`src/rtl/operand_capture_e1.sv`:
```
// D/E1 operand capture: selects forwarded operands, interlocks on load-use hazards
// that forwarding cannot yet cover, and counts stall cycles with saturation.
module operand_capture_e1 #(
  parameter int XLEN = 32,
  parameter int CNTW = 32
) (
  input  logic            clk,
  input  logic            rst,
  input  logic            valid_D,
  input  logic [4:0]      Rs1_D,
  input  logic [4:0]      Rs2_D,
  input  logic [XLEN-1:0] RD1_D,
  input  logic [XLEN-1:0] RD2_D,
  input  logic [1:0]      ForwardA_E1,
  input  logic [1:0]      ForwardB_E1,
  input  logic [XLEN-1:0] ALUResultE2,
  input  logic [XLEN-1:0] ALUResultM,
  input  logic [XLEN-1:0] ResultW,
  input  logic            MemReadE2,
  input  logic            MemReadM,
  input  logic            FlushE1,
  output logic [XLEN-1:0] SrcA_E1,
  output logic [XLEN-1:0] SrcB_E1,
  output logic [4:0]      Rs1_E1,
  output logic [4:0]      Rs2_E1,
  output logic            valid_E1,
  output logic            StallD,
  output logic            interlock,
  output logic [CNTW-1:0] stall_cnt
);

  typedef enum logic {RUN, INTERLOCK} state_t;

  state_t          state_p1, state_nxt_p0;
  logic [XLEN-1:0] src_a_p0, src_b_p0;
  logic            haz_p0;

  function automatic logic [XLEN-1:0] sel_operand(
    input logic [1:0]      sel,
    input logic [XLEN-1:0] rf,
    input logic [XLEN-1:0] w,
    input logic [XLEN-1:0] m,
    input logic [XLEN-1:0] e2
  );
    case (sel)
      2'b01:   return w;
      2'b10:   return m;
      2'b11:   return e2;
      default: return rf;
    endcase
  endfunction

  function automatic logic [CNTW-1:0] sat_inc(input logic [CNTW-1:0] c);
    return (&c) ? c : c + CNTW'(1);
  endfunction

  // A forward from a load still in E2 or M carries no data yet
  function automatic logic load_pending(input logic [1:0] sel,
                                        input logic mr_e2, input logic mr_m);
    return ((sel == 2'b11) && mr_e2) || ((sel == 2'b10) && mr_m);
  endfunction

  // Stage D: operand select and hazard detection
  always_comb begin
    src_a_p0 = sel_operand(ForwardA_E1, RD1_D, ResultW, ALUResultM, ALUResultE2);
    src_b_p0 = sel_operand(ForwardB_E1, RD2_D, ResultW, ALUResultM, ALUResultE2);
    haz_p0   = valid_D && !FlushE1 &&
               (load_pending(ForwardA_E1, MemReadE2, MemReadM) ||
                load_pending(ForwardB_E1, MemReadE2, MemReadM));
  end

  assign StallD = haz_p0 && rst;

  // Stage D/E1 boundary register
  always_ff @(posedge clk) begin
    if (!rst) begin
      SrcA_E1   <= '0;
      SrcB_E1   <= '0;
      Rs1_E1    <= '0;
      Rs2_E1    <= '0;
      valid_E1  <= 1'b0;
      stall_cnt <= '0;
    end else if (haz_p0) begin
      valid_E1  <= 1'b0;
      stall_cnt <= sat_inc(stall_cnt);
    end else begin
      SrcA_E1   <= src_a_p0;
      SrcB_E1   <= src_b_p0;
      Rs1_E1    <= Rs1_D;
      Rs2_E1    <= Rs2_D;
      valid_E1  <= valid_D && !FlushE1;
    end
  end

  always_ff @(posedge clk) begin
    if (!rst) state_p1 <= RUN;
    else      state_p1 <= state_nxt_p0;
  end

  always_comb begin
    state_nxt_p0 = state_p1;
    case (state_p1)
      RUN:       if (haz_p0)  state_nxt_p0 = INTERLOCK;
      INTERLOCK: if (!haz_p0) state_nxt_p0 = RUN;
      default:   state_nxt_p0 = RUN;
    endcase
  end

  always_comb begin
    interlock = (state_p1 == INTERLOCK);
  end

endmodule

```
`config.mk`:
```
export PLATFORM = ihp-sg13g2
export DESIGN_NAME = operand_capture_e1
export DESIGN_NICKNAME = d
export VERILOG_FILES = /design/src/rtl/operand_capture_e1.sv
export SDC_FILE = /design/constraint.sdc
export NUM_CORES = 1
export LEC_CHECK = 0
export ABC_AREA = 1
export BUFFER_PORTS_ARGS = -buffer_cell sg13g2_buf_4
export CAP_MARGIN = 30
export CORE_MARGIN = 20
export CORE_UTILIZATION = 50
export CTS_CLUSTER_SIZE = 4
export DETAILED_ROUTE_END_ITERATION = 6
export PLACE_DENSITY = 0.9
export SLEW_MARGIN = 30
export SYNTH_ARGS = -nofsm -noshare
export SYNTH_HDL_FRONTEND = slang
export SYNTH_SLANG_ARGS = --single-unit
```
`constraint.sdc`:
```
create_clock -name clk -period 4.03 [get_ports clk]
set_input_delay 0.806 -clock clk [delete_from_list [all_inputs] [get_ports clk]]
set_output_delay 0.806 -clock clk [all_outputs]
set_load 0.05 [all_outputs]
```
`ihp-sg13g2_excerpts/config.mk`:
```
# Excerpt of ihp-sg13g2/config.mk
# The design's config.mk overrides what is set with ?=.
export DONT_USE_CELLS += \
sg13g2_lgcp_1 \
sg13g2_sighold \
sg13g2_slgcp_1 \
sg13g2_dfrbp_2
export CORE_MARGIN ?= 17.5
export PLACE_DENSITY ?= 0.65
export MIN_ROUTING_LAYER    ?= Metal2
export MAX_ROUTING_LAYER    ?= Metal5
```
`ihp-sg13g2_excerpts/tech.lef`:
```
# Excerpt of ihp-sg13g2/lef/sg13g2_tech.lef
LAYER Metal1
  TYPE ROUTING ;
  DIRECTION HORIZONTAL ;
  PITCH 0.42 ;
  WIDTH 0.16 ;
END Metal1
LAYER Metal2
  TYPE ROUTING ;
  DIRECTION VERTICAL ;
  PITCH 0.48 ;
  WIDTH 0.20 ;
END Metal2
LAYER Metal3
  TYPE ROUTING ;
  DIRECTION HORIZONTAL ;
  PITCH 0.42 ;
  WIDTH 0.20 ;
END Metal3
LAYER Metal4
  TYPE ROUTING ;
  DIRECTION VERTICAL ;
  PITCH 0.48 ;
  WIDTH 0.20 ;
END Metal4
LAYER Metal5
  TYPE ROUTING ;
  DIRECTION HORIZONTAL ;
  PITCH 0.42 ;
  WIDTH 0.20 ;
END Metal5
# Excerpt of ihp-sg13g2/lef/sg13g2_stdcell.lef
SITE CoreSite
  CLASS CORE ;
  SIZE 0.48 BY 3.78 ;
END CoreSite
```
`ihp-sg13g2_excerpts/setRC.tcl`:
```
# Excerpt of ihp-sg13g2/setRC.tcl
# kohm/um and pF/um, for estimates until the routed wires are extracted.
set_layer_rc -layer Metal2 -resistance 2.53519E-03 -capacitance 1.69121E-04
set_layer_rc -layer Metal3 -resistance 1.54329E-03 -capacitance 1.82832E-04
set_layer_rc -layer Metal4 -resistance 6.31424E-04 -capacitance 1.66454E-04
set_layer_rc -layer Metal5 -resistance 6.84051E-04 -capacitance 8.57431E-05
set_wire_rc -signal -resistance 2.07259E-03 -capacitance 1.73072E-04
set_wire_rc -clock -resistance 2.48603E-03 -capacitance 1.44812E-04
```
`ihp-sg13g2_excerpts/cells.lib`:
```
/* Excerpt of the cell library that the flow read, with its values unchanged. Cells: for some kinds
   of gate, the type with the most instances after synthesis of the first run. It also covers part
   of the worst setup path after synthesis of the first run. Some of that path's arcs have their
   delay table, in full. Further tables are examples, with their first few index points only. Other
   cells, attributes and tables are omitted. */
/* ihp-sg13g2/lib/sg13g2_stdcell_typ_1p20V_25C.lib */
library (sg13g2_stdcell_typ_1p20V_25C) {
  delay_model : table_lookup;
  capacitive_load_unit (1,pf);
  leakage_power_unit : "1pW";
  time_unit : "1ns";
  voltage_unit : "1V";
  nom_temperature : 25;
  nom_voltage : 1.2;
  operating_conditions (sg13g2_stdcell_typ_1p20V_25C) {
    process : 1;
    temperature : 25;
    voltage : 1.2;
  }
  lu_table_template (TIMING_DELAY_7x7ds1) {
    variable_1 : input_net_transition;
    variable_2 : total_output_net_capacitance;
  }
  power_lut_template (passive_POWER_7x1ds1) {
    variable_1 : input_transition_time;
  }
  cell (sg13g2_a22oi_1) {
    area : 10.8486;
    cell_leakage_power : 138.865;
    pin (Y) {
      direction : "output";
      function : "!((A1*A2)+(B1*B2))";
    }
    pin (A1) {
      direction : "input";
      capacitance : 0.00310361;
    }
    pin (A2) {
      direction : "input";
      capacitance : 0.00309569;
    }
    pin (B1) {
      direction : "input";
      capacitance : 0.00303787;
    }
    pin (B2) {
      direction : "input";
      capacitance : 0.00301539;
    }
  }
  cell (sg13g2_buf_1) {
    area : 7.2576;
    pin (X) {
      direction : "output";
      function : "A";
      timing () {
        related_pin : "A";
        timing_sense : positive_unate;
        timing_type : combinational;
        cell_fall (TIMING_DELAY_7x7ds1) {
          index_1 ("0.0186, 0.0966, 0.174, 0.3294, 0.6408, 1.263, 2.5074");
          index_2 ("0.001, 0.0234, 0.039, 0.0648, 0.108, 0.18, 0.3");
          values ( \
            "0.0526983, 0.107891, 0.142774, 0.200168, 0.296146, 0.455843, 0.722237", \
            "0.0854813, 0.142136, 0.177085, 0.234525, 0.330515, 0.491617, 0.756459", \
            "0.105421, 0.163464, 0.198522, 0.256115, 0.352066, 0.511884, 0.778005", \
            "0.132725, 0.194589, 0.229552, 0.287209, 0.383192, 0.54323, 0.809102", \
            "0.16867, 0.237272, 0.27227, 0.32979, 0.425438, 0.585066, 0.851331", \
            "0.212305, 0.292907, 0.329177, 0.387075, 0.482603, 0.641712, 0.908017", \
            "0.262584, 0.362418, 0.402889, 0.463657, 0.559591, 0.719389, 0.985341" \
          );
        }
      }
    }
    pin (A) {
      direction : "input";
      capacitance : 0.00226339;
    }
  }
  cell (sg13g2_dfrbpq_1) {
    area : 48.9888;
    cell_leakage_power : 510.516;
    pin (Q) {
      direction : "output";
      function : "IQ";
    }
    pin (CLK) {
      direction : "input";
      capacitance : 0.00276968;
      internal_power () {
        rise_power (passive_POWER_7x1ds1) {
          index_1 ("0.0186, 0.0966");
          values ( \
            "0.0110468, 0.0106605" \
          );
        }
      }
    }
    pin (D) {
      direction : "input";
      capacitance : 0.00141962;
    }
    pin (RESET_B) {
      direction : "input";
      capacitance : 0.00508666;
    }
    ff (IQ,IQN) {
      clear : "RESET_B'";
      clocked_on : "CLK";
      next_state : "D";
    }
  }
  cell (sg13g2_nand2_1) {
    area : 7.2576;
    cell_leakage_power : 81.2456;
    pin (Y) {
      direction : "output";
      function : "!(A*B)";
      timing () {
        related_pin : "A";
        timing_sense : negative_unate;
        timing_type : combinational;
        cell_rise (TIMING_DELAY_7x7ds1) {
          index_1 ("0.0186, 0.0966, 0.174, 0.3294, 0.6408, 1.263, 2.5074");
          index_2 ("0.001, 0.0234, 0.039, 0.0648, 0.108, 0.18, 0.3");
          values ( \
            "0.022718, 0.0868603, 0.130096, 0.20142, 0.320847, 0.520133, 0.85146", \
            "0.0437056, 0.129513, 0.174291, 0.246105, 0.365471, 0.565524, 0.89649", \
            "0.0541793, 0.163308, 0.213434, 0.287968, 0.407899, 0.606988, 0.938816", \
            "0.0673349, 0.215685, 0.278617, 0.36541, 0.493274, 0.695091, 1.0268", \
            "0.0822709, 0.29173, 0.37664, 0.49014, 0.644312, 0.865312, 1.20561", \
            "0.0964593, 0.388683, 0.511224, 0.665425, 0.871485, 1.1448, 1.53076", \
            "0.10454, 0.507495, 0.681373, 0.905076, 1.19194, 1.56387, 2.05647" \
          );
        }
      }
    }
    pin (A) {
      direction : "input";
      capacitance : 0.00288593;
    }
    pin (B) {
      direction : "input";
      capacitance : 0.00297812;
    }
  }
  cell (sg13g2_nor2_1) {
    area : 7.2576;
    pin (Y) {
      direction : "output";
      function : "!(A+B)";
      timing () {
        related_pin : "B";
        timing_sense : negative_unate;
        timing_type : combinational;
        cell_rise (TIMING_DELAY_7x7ds1) {
          index_1 ("0.0186, 0.0966, 0.174, 0.3294, 0.6408, 1.263, 2.5074");
          index_2 ("0.001, 0.0234, 0.039, 0.0648, 0.108, 0.18, 0.3");
          values ( \
            "0.0354437, 0.167884, 0.257977, 0.406183, 0.654438, 1.06774, 1.75696", \
            "0.0583183, 0.203188, 0.293381, 0.442158, 0.690831, 1.10461, 1.79402", \
            "0.0706742, 0.236449, 0.327929, 0.476635, 0.725244, 1.14, 1.82824", \
            "0.0875366, 0.294866, 0.395804, 0.54924, 0.798443, 1.21217, 1.90141", \
            "0.110238, 0.382659, 0.507416, 0.682432, 0.944948, 1.36212, 2.05097", \
            "0.139966, 0.503209, 0.664244, 0.885028, 1.19355, 1.64636, 2.34522", \
            "0.178398, 0.659607, 0.878351, 1.16965, 1.5666, 2.11326, 2.89652" \
          );
        }
      }
    }
    pin (A) {
      direction : "input";
      capacitance : 0.00304068;
    }
    pin (B) {
      direction : "input";
      capacitance : 0.00291906;
    }
  }
}
```
Cells and area after synthesis of the first run, for the excerpt's cell types
Cells by type
  a22oi_1: count 128, total area 1388.6 um^2
  dfrbpq_1: count 108, total area 5290.8 um^2
  nand2_1: count 56, total area 406.4 um^2
  buf_1: count 48, total area 348.4 um^2
  nor2_1: count 17, total area 123.4 um^2
  types not in the excerpt (21): count 295, total area 2924.8 um^2
  total: count 652, total area 10482.4 um^2

Worst setup path after synthesis of the first run, arc by arc
Ideal clock, no wire load.
Start of the path
  path type: input port to output port
  input arrival: 0.8060 ns
Arc by arc
  nor2b_1: timing arc B_N to Y, edges rise to rise, input transition 0.0000 ns, fanout 1, load 0.0023 pF, arc delay 0.0715 ns, output arrival 0.8775 ns
  buf_1: timing arc A to X, edges rise to rise, input transition 0.0381 ns, fanout 6, load 0.0165 pF, arc delay 0.1035 ns, output arrival 0.9810 ns
  o21ai_1: timing arc A1 to Y, edges rise to fall, input transition 0.0766 ns, fanout 1, load 0.0028 pF, arc delay 0.0747 ns, output arrival 1.0557 ns
  nand2_1: timing arc A to Y, edges fall to rise, input transition 0.0430 ns, fanout 1, load 0.0029 pF, arc delay 0.0354 ns, output arrival 1.0910 ns
  nand2_1: timing arc A to Y, edges rise to fall, input transition 0.0302 ns, fanout 1, load 0.0022 pF, arc delay 0.0389 ns, output arrival 1.1299 ns
  buf_1: timing arc A to X, edges fall to fall, input transition 0.0304 ns, fanout 9, load 0.0292 pF, arc delay 0.1262 ns, output arrival 1.2561 ns
  nor2_1: timing arc B to Y, edges fall to rise, input transition 0.0973 ns, fanout 3, load 0.0069 pF, arc delay 0.0965 ns, output arrival 1.3526 ns
  buf_1: timing arc A to X, edges rise to rise, input transition 0.0876 ns, fanout 10, load 0.0757 pF, arc delay 0.2910 ns, output arrival 1.6436 ns
End of the path
  arrival time: 1.6436 ns
  required time: 3.2240 ns
  slack: 1.5804 ns

==> impl_summary.md, run 1 <==
Run status
The run finished, with violations left. The final reports fail on fanout limit.

Worst setup path
The setup check on the worst reg-to-reg path leaves a slack of 1.15 ns. Data on the critical path is required at its endpoint by 4.18 ns. The classification of the worst setup path is reg -> reg. Measured in cells, the most critical reg-to-reg path has a length of 16. The cell with the largest stage delay on the worst path is sg13g2_nand3_1. At the worst endpoint, the arrival time is 3.03 ns. On the worst path, the slowest cell contributes a delay of 0.30 ns. Traced cell by cell, the critical path runs through nand3_1 -> nor3_2 -> nand4_1 -> nor3_2 -> nand4_1 -> nor3_2 -> nand4_1 -> nor3_2 -> nand2_2 -> nor2_2 -> nand3_1 -> buf_1 -> buf_1 -> nand2_2 -> nand2_1 -> a21oi_1. The worst register-to-register path begins at stall_cnt[2]$_SDFFE_PN0P_. Counting stages on the worst path, the most repeated cell is sg13g2_nor3_2. The endpoint of the worst register-to-register path is stall_cnt[18]$_SDFFE_PN0P_. The worst setup path is captured at a register.

The largest fanout on the critical path is 8. The critical path startpoint category is a register.

Synth
The cell accounting for the most synthesized area is sg13g2_dfrbpq_1. For this run, the number of Yosys warnings is 1. The share of the synthesized area in the top cell type is 0.505. The average footprint of a synthesized cell is ~16 sq um. For this run, the leading register cell type out of synthesis is sg13g2_dfrbpq_1.

The gate count after technology mapping is about 650. The register area share after synthesis is 0.505. After synthesis, the netlist uses 26 different library cells. Yosys attributes the largest share of cell area to sg13g2_dfrbpq_1 50%, sg13g2_a22oi_1 13%, sg13g2_a21oi_1 8.0%. The post-synthesis sequential element count is about 110.

The cell area after technology mapping is about 0.010 sq mm.

Drt
The top layer used by detailed routing is Metal5. In the routed layout, each cell is associated on average with a via count of ~6.1. For this run, design rule violations remaining after detail routing come to 0. Dividing the detail-routed wire length by the instance count gives 31.6 microns.

For this block, the initial DRC count from the detailed router was 502. The Metal2 layer wirelength in the final routing is 17.5 mm. The total Metal4 wirelength after detailed routing is 2.32 mm. The antenna violation net count after detailed routing is 0. After detailed routing, the total wire length is 34.1 mm. For this run, the detailed router's first-pass iteration total came to 5. The via count is 6620.

The routed length on Metal3 is roughly 14 mm.

Die
The width of the chip is 185 microns. The vertical extent of the die is 185 microns. The initial core utilization is 0.519. The overall die area is between 0.03 and 0.04 sq mm. The core region is about 0.020 sq mm.

Tap insertion was completed with 0 tapcells. The floorplan has 37 rows. Pin placement for this block handled 289 I/O pins.

Clock network
The tree is rooted in a sg13g2_buf_8. The number of buffers created by CTS is 17. For this design, the sink count on the clock tree is roughly 110. The post-cts sizing count is 0.

In this run the deepest clock path goes through 2 buffers. In this run the number of H-tree levels came out at 4. The number of hold buffers added after CTS was 0.

In this run the post-CTS setup repair buffer count came out at 0. TritonCTS built the clock tree. The latest clock arrival within the worst-skew pair is 0.30 ns. Clock-pin slew was measured on the worst setup and hold paths at approximately 0.030 ns.

Global routing
The initial antenna violation count came to 0. The total overflow left after global routing is 0. The via count of the first global-routing pass is between 6k and 7k. The maximum number of pins on one net before global-route repair is 17. The aggregate global-route resource usage is 0.131. The global-route wire length before repair is 49.9 mm.

Pwr
The design draws 0.00290 W. The largest vdd supply drop is approximately 5500 uV. In this run the power density over the cells is 178 mW/mm^2.

The leakage component of the power is 395 nW.

Place
At the end of routability-driven placement, the weighted congestion stood at between 0.5 and 0.6. Buffers placed on the I/O ports in this run total 288. Once detailed placement completed, the half-perimeter wirelength came to 28.8 mm.

Hold path
The classification of the worst-slack hold path is reg -> reg. The number of stages on the worst hold path is 2. The startpoint of the tightest hold check path is Rs1_E1[3]$_SDFFE_PN0N_. The path with the worst hold slack has its endpoint at Rs1_E1[3]$_SDFFE_PN0N_.

Finish
The number of filler cells placed in the layout is 805. The net count of the finished layout is 1260. The sequential cells in the finished layout cover a total of ~0.0053 sq mm. The multi-input combinational cells in the finished layout cover a total of 0.00449 sq mm.

From synthesis to final layout, the design area changed by 55.0%. In the final layout, the share of cells above drive strength 1 is 0.295. The count of antenna diodes in the layout is 0.

STA
The clock arrives with 0.0127 ns of skew. After layout, the minimum clock period comes to 2.88 ns. The transition time at the pin with the least slew margin is 0.339 ns. Setup repair after global routing left no endpoint under its margin. The worst pin sits at a relative slew slack of 0.865. The number of max-fanout violations in the final report came to 1.

The count of final max-slew check failures is 0. For the final routed database, the setup TNS stands at 0 ns. The share of the clock period used by the worst path is 0.714. The final-report hold violation count is 0. The final setup violation count is 0. The highest achievable clock rate is 347 MHz.

Flow run
Across the run, the number of max-cap violations was 0.
## routing by layer
metal,GRT usage,up-vias
Metal1,-,3219
Metal2,0.349,3030
Metal3,0.188,367
Metal4,0.00677,4
Metal5,0,-
## worst max-delay path by stage
stage | startpoint | endpoint | slack (ns) | cells after the start
after CTS | stall_cnt[2]$_SDFFE_PN0P_ | stall_cnt[19]$_SDFFE_PN0P_ | 1.20 | 16
after global routing | stall_cnt[2]$_SDFFE_PN0P_ | stall_cnt[19]$_SDFFE_PN0P_ | 0.88 | 16
final | stall_cnt[2]$_SDFFE_PN0P_ | stall_cnt[18]$_SDFFE_PN0P_ | 1.15 | 16
after floorplan | ForwardA_E1[1] | StallD | 1.58 | 8
after detailed placement | ForwardA_E1[1] | SrcA_E1[17]$_SDFFE_PN0N_ | 1.20 | 14
after global placement | ForwardA_E1[1] | SrcB_E1[15]$_SDFFE_PN0N_ | 1.32 | 14
## Yosys cell counts (2+ instances only)
| master | n |
|---|---|
| sg13g2_o21ai_1 | 14 |
| sg13g2_nor2b_1 | 11 |
| sg13g2_buf_2 | 3 |
| sg13g2_xor2_1 | 2 |
| sg13g2_nand3b_1 | 2 |
| sg13g2_nor3_1 | 7 |
| sg13g2_a21o_1 | 64 |
| sg13g2_nand4_1 | 5 |
| sg13g2_a22oi_1 | 128 |
| sg13g2_nor3_2 | 6 |
| sg13g2_inv_1 | 42 |
| sg13g2_dfrbpq_1 | 108 |
| sg13g2_buf_8 | 3 |
| sg13g2_nand2_1 | 56 |
| sg13g2_buf_1 | 48 |
| sg13g2_nor2_1 | 17 |
| sg13g2_a21oi_1 | 93 |
| sg13g2_nand3_1 | 24 |
| sg13g2_xnor2_1 | 7 |
| sg13g2_nand2_2 | 6 |
## power by group
part / switching, W / internal (W)
Combinational: 0.000252 / 0.000192
Sequential: 0.0000221 / 0.00152
Clock: 0.000315 / 0.000597
Total: 0.000589 / 0.00231
## final cells by class
type,instances,area share
Clock buffer,17,0.0461
Tie cell,108,0.0482
Multi-Input combinational cell,445,0.276
Inverter,43,0.0145
Timing Repair Buffer,357,0.288
Sequential cell,108,0.325
Clock inverter,4,0.00134
## cells by family (layout without fill, tap and decap cells)
kind of cell,after synthesis,count (layout),share of synthesized area
buffers and inverters,98,421,0.0665
DFF,108,108,0.505
AOI/OAI and AO/OA,299,299,0.303
and+or+nand+nor,137,137,0.113
xor gates and xnor gates,9,9,0.0125
other,1,108,0.000692
## metrics by stage
stage / hold slack [ns] / cells / instance area [sq um] / util / setup WS (ns)
finish: 0.298 / 1082 / 16300 / 0.804 / 1.15
global route: 0.322 / 1082 / 16300 / 0.804 / 0.875
detailed placement: 0.292 / 1061 / 15500 / 0.766 / 1.20
CTS: 0.300 / 1082 / 16300 / 0.804 / 1.20
floorplan: 0.415 / 759 / 11300 / - / 1.58
global placement: 0.289 / 1061 / 15500 / 0.766 / 1.32
## placed cells by master, fill, tap and decap left out
master and count:
sg13g2_buf_4 288, sg13g2_inv_2 1, sg13g2_nand2_1 56, sg13g2_o21ai_1 14
sg13g2_nor4_1 1, sg13g2_nor3_2 6, sg13g2_buf_16 16, sg13g2_buf_1 69
sg13g2_xor2_1 2, sg13g2_dfrbpq_1 108, sg13g2_a22oi_1 128, sg13g2_buf_8 1
sg13g2_inv_1 46, sg13g2_nand3_1 24, sg13g2_xnor2_1 7, sg13g2_a21o_1 64
sg13g2_nor2b_1 11, sg13g2_a21oi_1 93, sg13g2_nand2_2 6, sg13g2_nand4_1 5
sg13g2_tiehi 108, sg13g2_nand3b_1 2, sg13g2_nor2_1 17, sg13g2_nor3_1 7
sg13g2_nand2b_1 1, sg13g2_nor2_2 1
## registers in the layout, summed over array words and instances (netlist names)
name	flops
interlock	1
Rs1_E1	5
SrcA_E1	32
SrcB_E1	32
valid_E1	1
Rs2_E1	5
stall_cnt	32
## critical path, delay by kind of cell (launching register included)
family / cells / cell delay, ns
flops: 1 / 0.22
buf+inv: 2 / 0.38
simple gates: 13 / 2.04
compound gates: 1 / 0.09
No activity file was read; power rests on OpenSTA's default activity.
==> inputs of run 2 (changes only) <==
--- a/config.mk
+++ b/config.mk
@@ -5,14 +5,14 @@
 export SDC_FILE = /design/constraint.sdc
 export NUM_CORES = 1
 export LEC_CHECK = 0
-export ABC_AREA = 1
+export ABC_AREA = 0
 export BUFFER_PORTS_ARGS = -buffer_cell sg13g2_buf_4
 export CAP_MARGIN = 30
 export CORE_MARGIN = 20
-export CORE_UTILIZATION = 50
+export CORE_UTILIZATION = 46
 export CTS_CLUSTER_SIZE = 4
 export DETAILED_ROUTE_END_ITERATION = 6
-export PLACE_DENSITY = 0.9
+export PLACE_DENSITY = 0.85
 export SLEW_MARGIN = 30
 export SYNTH_ARGS = -nofsm -noshare
 export SYNTH_HDL_FRONTEND = slang
==> constraint.sdc (replaced) <==
create_clock -name clk -period 2.3 [get_ports clk]
set_input_delay 0.46 -clock clk [delete_from_list [all_inputs] [get_ports clk]]
set_output_delay 0.46 -clock clk [all_outputs]
set_load 0.05 [all_outputs]
==> run 2 against run 1 <==
Effect of this change: the run still ends with fanout limit unresolved; flip-flop and latch count unchanged; setup slack got worse by 0.59 ns; clock skew down 0.0087 ns; global-route usage fell by 2.3 points; first-iteration DRC count decreased by 46%; register-to-register slack got worse by 0.49 ns; sequential power rose by 76%; total power up 79%; non-clock buffer count rose by 1; critical path depth shrank 10; critical path type is now in -> out.
==> impl_summary.md, run 2 <==
Die
The die covers 0.0406 sq mm. The site row count is 42. From bottom edge to top edge, the die measures between 200 and 250 microns. The floorplan step defined a core boundary enclosing ~0.026 sq mm. The flow inserted 0 tap cells. The number of top-level design ports is 289.

The initial utilization of the core area, before any placement, comes to 0.469. The width of the chip is 202 microns.

Clock network
For this design, the CTS-stage hold fixing added 0 buffers. The number of levels in the clock H-tree is 4. Clock-pin slew was measured on the worst setup and hold paths at roughly 0.030 ns. The clock reaches the later pin of the worst-skew pair after roughly 0.3 ns. In this run the deepest clock path goes through 2 buffers. The number of buffers created by CTS is 17.

The post-cts sizing count is 0. The number of clock sinks seen by CTS is 108. Once the clock tree was built, the setup fixing pass inserted 0 buffers. TritonCTS built the clock tree. The tree is rooted in a sg13g2_buf_8.

STA
The smallest hold slack is 0.307 ns. Setup total negative slack on the finished layout was measured at 0 ns. The transition time at the pin with the least slew margin is 0.485 ns.

The highest achievable clock rate is 575 MHz. Clock skew on the completed layout was measured at a little under 0.004 ns. Dividing the final minimum period by the clock period gives 0.757. The final-report hold violation count is 0. The number of max-fanout violations in the final report is 1. The count of final max-slew check failures came to 0. The relative slew slack is 0.807. Setup repair after global routing left no endpoint under its margin. The shortest clock period the worst path allows after layout is 1.74 ns. Setup violations remaining at the end of the flow were counted as 0.

Drt
For this block, the via count after detailed routing is 6000. The aggregate routed wire length is 32.6 mm. The first routing iteration left 271 violations. The routed via count divided by cell count is 5.66. For this run, the detailed router's first-pass iteration total came to 4. The DRC violation count after routing is 0. After detailed routing, the average wire length per cell comes to 30.8 microns. In this run the remaining antenna-violating nets after routing total 0.

Synth
Dividing the synthesized area by the synthesized cell count gives 19.0 sq um. The cell accounting for the most synthesized area is sg13g2_dfrbpq_1. By count the netlist is led by 108 x sg13g2_dfrbpq_1, 81 x sg13g2_a21oi_1, 81 x sg13g2_nand2_1. The cell count after synthesis came out at 633. By area the synthesized netlist is led by sg13g2_dfrbpq_1 44%, sg13g2_mux4_1 20%, sg13g2_a21oi_1 6.1%. The library cell with the highest instance count after synthesis is sg13g2_dfrbpq_1. The yosys synthesis warning count is 1.

The share of the synthesized area in the top cell type is 0.441. The post-synthesis sequential element count is 108. The cell area after technology mapping is 0.0120 sq mm. The number of distinct library cell variants in the gate-level netlist after synthesis is 33.

The leading register cell type out of synthesis is sg13g2_dfrbpq_1. The register area share after synthesis is 0.441.

Global routing
The aggregate global routing overflow is 0. The first global-routing pass estimated slightly below 50 mm of wire. For this run, the total global-route usage over all layers was measured as 0.108. The via count of the first global-routing pass came to roughly 6.4k. Entering global routing, the biggest net connects 17 pins.

The initial antenna violation count is 0.

Worst setup path
In this run the critical register-to-register path is launched from stall_cnt[28]$_SDFFE_PN0P_. By startpoint and endpoint, the worst setup path is classified as in -> out. The number of cells on the worst reg-to-reg path is 5.

The slack of the worst reg-to-reg path is 0.66 ns. The endpoint type of the worst setup path is an output port. The endpoint identified for the worst register-to-register timing path is stall_cnt[17]$_SDFFE_PN0P_. For the worst setup path, the data arrival time is 1.28 ns.

Data on the critical path is required at its endpoint by around 1.8 ns. STA classifies the critical path startpoint as an input pin. The largest fanout on the critical path is 6.

Pwr
The leakage component of the power is about 640 nW. The power per unit of standard cell area is 293 mW/mm^2. IR analysis of the VDD net gives a maximum drop of 6920 uV.

Hold path
The hold-critical path endpoint is SrcA_E1[4]$_SDFFE_PN0N_. The startpoint of the tightest hold check path is SrcA_E1[4]$_SDFFE_PN0N_. The classification of the worst-slack hold path is reg -> reg. The number of stages on the worst hold path is 2.

Finish
The summed area of non-filler cells in the final layout is 0.0177 sq mm. Compared with the post-synthesis result, the final layout area differs by 47.6%. The most common cell after layout, fill and taps aside is sg13g2_buf_4. The post-layout instance count excluding filler cells is 1060. Leaving out fill and tap cells, the most frequent cells in the layout are 288 x sg13g2_buf_4, 108 x sg13g2_dfrbpq_1, 108 x sg13g2_tiehi, 81 x sg13g2_nand2_1, 81 x sg13g2_a21oi_1. The share of cells above drive strength 1 is 0.297. The repair_antennas step left the layout with diodes totalling 0. The number of nets in the layout is 1238.

For this run, the share of the core covered by cells in the final layout is 0.692. The largest registers in the layout are SrcA_E1 x32, SrcB_E1 x32, stall_cnt x32.

Place
The instance area at placement is around 0.017 sq mm. The placed cell count is 1039. The HPWL after detailed placement is around 28 mm. During placement, the flow inserted port buffers numbering about 290. Routability-driven placement finished with a final weighted congestion of 0.642.

Run status
The checks that failed: fanout limit. The flow ran to the end, but the final reports show violations.

Flow run
The max-capacitance violation count is 0.
## run 2: cell types whose count changed after synthesis, sizes merged, moves of 8 or more
cell / change
a21o: -57
nor2: +9
nand2b: +73
mux4: +64
nor4: +11
o21ai: -9
inv: -25
a22oi: -128
nor2b: -10
mux2: +18
nand2: +19
and2: +16
nand3: -8
## run 2: worst max path at each step
stage | from | end | slack (ns)
after floorplan | ForwardA_E1[0] | StallD | 0.28
after global placement | valid_D | stall_cnt[21]$_SDFFE_PN0P_ | 0.44
after detailed placement | valid_D | stall_cnt[17]$_SDFFE_PN0P_ | 0.37
after CTS | valid_D | StallD | 0.54
after global routing | valid_D | StallD | 0.48
final | valid_D | StallD | 0.56
## run 2: power by group
| part | total (W) | internal (W) | switching (W) |
|---|---|---|---|
| clock network | 0.00158 | 0.00105 | 0.000534 |
| logic | 0.000901 | 0.000450 | 0.000451 |
| registers | 0.00271 | 0.00267 | 0.0000423 |
| total | 0.00519 | 0.00416 | 0.00103 |
## run 2: cell families (layout without fill, tap and decap cells)
| logic type | after synthesis | after routing | share of synthesized area |
|---|---|---|---|
| compound gates | 104 | 104 | 0.0857 |
| other cells | 1 | 108 | 0.000605 |
| buf+inv | 77 | 397 | 0.0514 |
| simple gates | 259 | 259 | 0.189 |
| xor+xnor | 2 | 2 | 0.00242 |
| flops | 108 | 108 | 0.441 |
| mux | 82 | 82 | 0.230 |
## run 2: through the flow
step	power, W	setup slack [ns]
after global routing	0.00535	0.479
after detailed placement	0.00363	0.368
after global placement	0.00361	0.441
after CTS	0.00522	0.539
after floorplan	0.00322	0.279
final	0.00519	0.559
## run 2: layer usage
layer	up-vias	wire length, microns	global-route usage
Metal3	107	14900	0.176
Metal5	-	0	0
Metal1	3169	-	-
Metal4	0	874	0.00342
Metal2	2724	16800	0.262
## run 2: area by class of cell
class | count | area [sq um]
fill | 1183 | 7880
clock buffer | 17 | 749
inverter | 18 | 98.0
tie | 108 | 784
sequential | 108 | 5290
timing repair buffer | 358 | 4690
clock inverter | 4 | 21.8
multi-input combinational | 447 | 6090
## run 2: critical path, cell delays in order
cell and delay [ns]:
sg13g2_buf_4 0.06, sg13g2_nor2b_1 0.20, sg13g2_nand3_1 0.17, sg13g2_and2_1 0.16, sg13g2_nor2_1 0.08, sg13g2_buf_4 0.15
==> inputs of run 3 (changes only) <==
==> constraint.sdc (replaced) <==
create_clock -name clk -period 1.5 [get_ports clk]
set_input_delay 0.3 -clock clk [delete_from_list [all_inputs] [get_ports clk]]
set_output_delay 0.3 -clock clk [all_outputs]
set_load 0.05 [all_outputs]
==> run 3 against run 2 <==
Effect of this change: the flow still finishes with violations (fanout limit); routed wire length increased by 3.5%; clock skew fell by 0.0020 ns; flip-flop and latch count unchanged; hold slack worse by 0.14 ns; global-route usage rose by 0.42 points.
==> impl_summary.md, run 3 (same netlist as run 2, synthesis figures left out) <==
Finish
The largest registers in the layout are SrcA_E1 x32, SrcB_E1 x32, stall_cnt x32. Counting the fill cells in the layout gives between 1k and 1.5k. The area of all sequential standard cells is ~0.0053 sq mm.

Once layout is complete, the utilization of the core stands at 0.715. In the layout the commonest cells are 299 x sg13g2_buf_4, 108 x sg13g2_dfrbpq_1, 108 x sg13g2_tiehi, 81 x sg13g2_nand2_1, 81 x sg13g2_a21oi_1. In the final design database the tool counted 1282 nets. In the final layout, the share of cells above drive strength 1 is 0.320. The most common cell after layout, fill and taps aside is sg13g2_buf_4. The area added between synthesis and finish is 52.6%.

The multi-input combinational cells in the finished layout cover a total of 0.00610 sq mm. 0 antenna diodes ended up in the layout.

Pwr
The power per unit of standard cell area is 438 mW/mm^2. The sequential share of power is 0.518. The switching share of power is 0.198. The internal power component is approximately 0.0064 W. The largest vdd supply drop is 9780 uV. The power share of the combinational group is 0.180. The net switching power figure is 0.00159 W. The leakage component of the power is 615 nW. The relative contribution of the clock network to total power is 0.302.

Drt
Dividing the detail-routed wire length by the instance count gives 30.6 microns. The final layout contains routed wiring with a total length of between 30 and 40 mm. The DRC violation count after routing is 0. Before antenna repair, the detailed router went through 4 iterations.

The detailed router placed 6184 vias in this run. Dividing the detail-routed via count by the number of cells gives about 5.6. In this run, the number of DRC markers left after iteration 0 of detailed routing was 400. In this run the remaining antenna-violating nets after routing total 0.

STA
The aggregate negative setup slack is 0 ns. The share of the clock period used by the worst path is 0.984. The transition time at the pin with the least slew margin is 0.410 ns. The number of max-fanout violations in the final report came to 1.

The worst path needs roughly 1.5 ns of the cycle, external delays included. On the final layout, the worst hold slack is 0.165 ns. Measured against its own limit, the worst slew margin works out to 0.836. After layout, the worst setup slack is between 0.02 and 0.025 ns. The highest achievable clock rate is between 600 and 700 MHz. The count of final max-slew check failures is 0. The final-report hold violation count came to 0. The clock arrives with 0.00189 ns of skew. The final setup violation count is 0.

Clock network
Counting along the longest clock path gives a buffer depth of 2. The number of buffers created by CTS is 17. After clock tree synthesis, the flow added hold-fix buffers numbering 0.

The number of clock sinks seen by CTS is around 110. The number of levels in the clock H-tree is 4. The tree is rooted in a sg13g2_buf_8. The latest clock arrival within the worst-skew pair is around 0.3 ns. The clock transition at the registers of the reported paths is 0.03 ns.

TritonCTS built the clock tree.

Global routing
The via count of the first global-routing pass is 6644. The aggregate global-route resource usage is 0.112. Entering global routing, the biggest net connects 17 pins. The first global-routing pass estimated 49.9 mm of wire.

The initial antenna violation count was 0. The aggregate global routing overflow is 0.

Place
The post-placement setup slack is -0.157 ns. Routability-driven placement finished with a final weighted congestion of 0.676. Input and output buffers added on the ports amount to 288. The half-perimeter wire length after detailed placement is just under 30 mm.

Hold path
The classification of the worst-slack hold path is in -> reg.

Die
In this run the horizontal extent of the chip is just over 200 microns. The tap cell instance count is 0. The initialized floorplan defines 42 standard-cell rows. The die is ~200 microns tall. The initial utilization of the core area, before any placement, comes to 0.469. The number of top-level design ports is between 200 and 300.

The floorplan core area is ~0.026 sq mm. The floorplan step defined a die boundary enclosing 0.0406 sq mm.

Run status
The checks that failed: fanout limit. The flow ran to the end, but the final reports show violations.

Worst setup path
The endpoint type of the worst setup path is an output port. The classification of the worst setup path is in -> out. The worst reg2reg path depth is 7. The termination of the worst setup path is StallD. The critical path startpoint category is an input pin.

The beginning of the worst register-to-register path is stall_cnt[10]$_SDFFE_PN0P_. The start point of the critical path is valid_D. Setup slack on the worst reg-to-reg path comes out at ~0.1 ns. For the worst setup path, the data arrival time is 1.18 ns. Of all nets on the critical path, the largest fanout is 7. At the worst endpoint, the required time is approximately 1.2 ns. The endpoint of the worst register-to-register path is stall_cnt[29]$_SDFFE_PN0P_.

Flow run
Across the run, the number of max-cap violations was 0.
run 3: power by group through the flow:
stage / registers (W) / logic [W] / clock network, W
finish: 0.00416 / 0.00144 / 0.00242
global route: 0.00417 / 0.00153 / 0.00256
CTS: 0.00416 / 0.00144 / 0.00246
detailed placement: 0.00419 / 0.00143 / 0
global placement: 0.00419 / 0.00140 / 0
floorplan: 0.00444 / 0.000502 / 0
run 3: through the flow:
| step | power [W] | cell area [sq um] | instances |
|---|---|---|---|
| floorplan | 0.00495 | 12800 | 740 |
| global placement | 0.00559 | 17500 | 1077 |
| detailed placement | 0.00562 | 17500 | 1079 |
| CTS | 0.00806 | 18300 | 1100 |
| global route | 0.00825 | 18300 | 1104 |
| finish | 0.00802 | 18300 | 1104 |
run 3: worst min path at each step:
stage	from	end	slack, ns	depth (start not counted)
final	Rs1_D[0]	Rs1_E1[0]$_SDFFE_PN0N_	0.17	3
after CTS	Rs1_D[0]	Rs1_E1[0]$_SDFFE_PN0N_	0.14	3
after global placement	Rs1_E1[3]$_SDFFE_PN0N_	Rs1_E1[3]$_SDFFE_PN0N_	0.29	2
after floorplan	Rs1_D[0]	Rs1_E1[0]$_SDFFE_PN0N_	0.41	2
after detailed placement	SrcA_E1[4]$_SDFFE_PN0N_	SrcA_E1[4]$_SDFFE_PN0N_	0.30	2
after global routing	Rs1_D[1]	Rs1_E1[1]$_SDFFE_PN0N_	0.14	3
run 3: routing by layer:
layer	part of all wire	GRT usage	wire, microns
Metal5	0	0	0
Metal4	0.022	0.00342	755
Metal3	0.46	0.186	15700
Metal2	0.51	0.268	17300
run 3: timing repair:
action,in CTS,in global routing
endpoints found under the setup margin,1,10
pin swaps,0,3
setup buffers,0,4
gates resized for setup,1,3
run 3: final cells by class:
type                            instances  area share
Clock buffer                           17      0.0409
Clock inverter                          4     0.00119
Inverter                               18     0.00535
Multi-Input combinational cell        447       0.333
Sequential cell                       108       0.289
Tie cell                              108      0.0428
Timing Repair Buffer                  402       0.288
run 3: critical path, stage by stage:
cell and delay (ns):
sg13g2_buf_4 0.07, sg13g2_nor2b_2 0.15, sg13g2_nand3_1 0.13, sg13g2_buf_4 0.12, sg13g2_and2_1 0.11, sg13g2_buf_8 0.10
sg13g2_nor2_2 0.08, sg13g2_buf_8 0.11
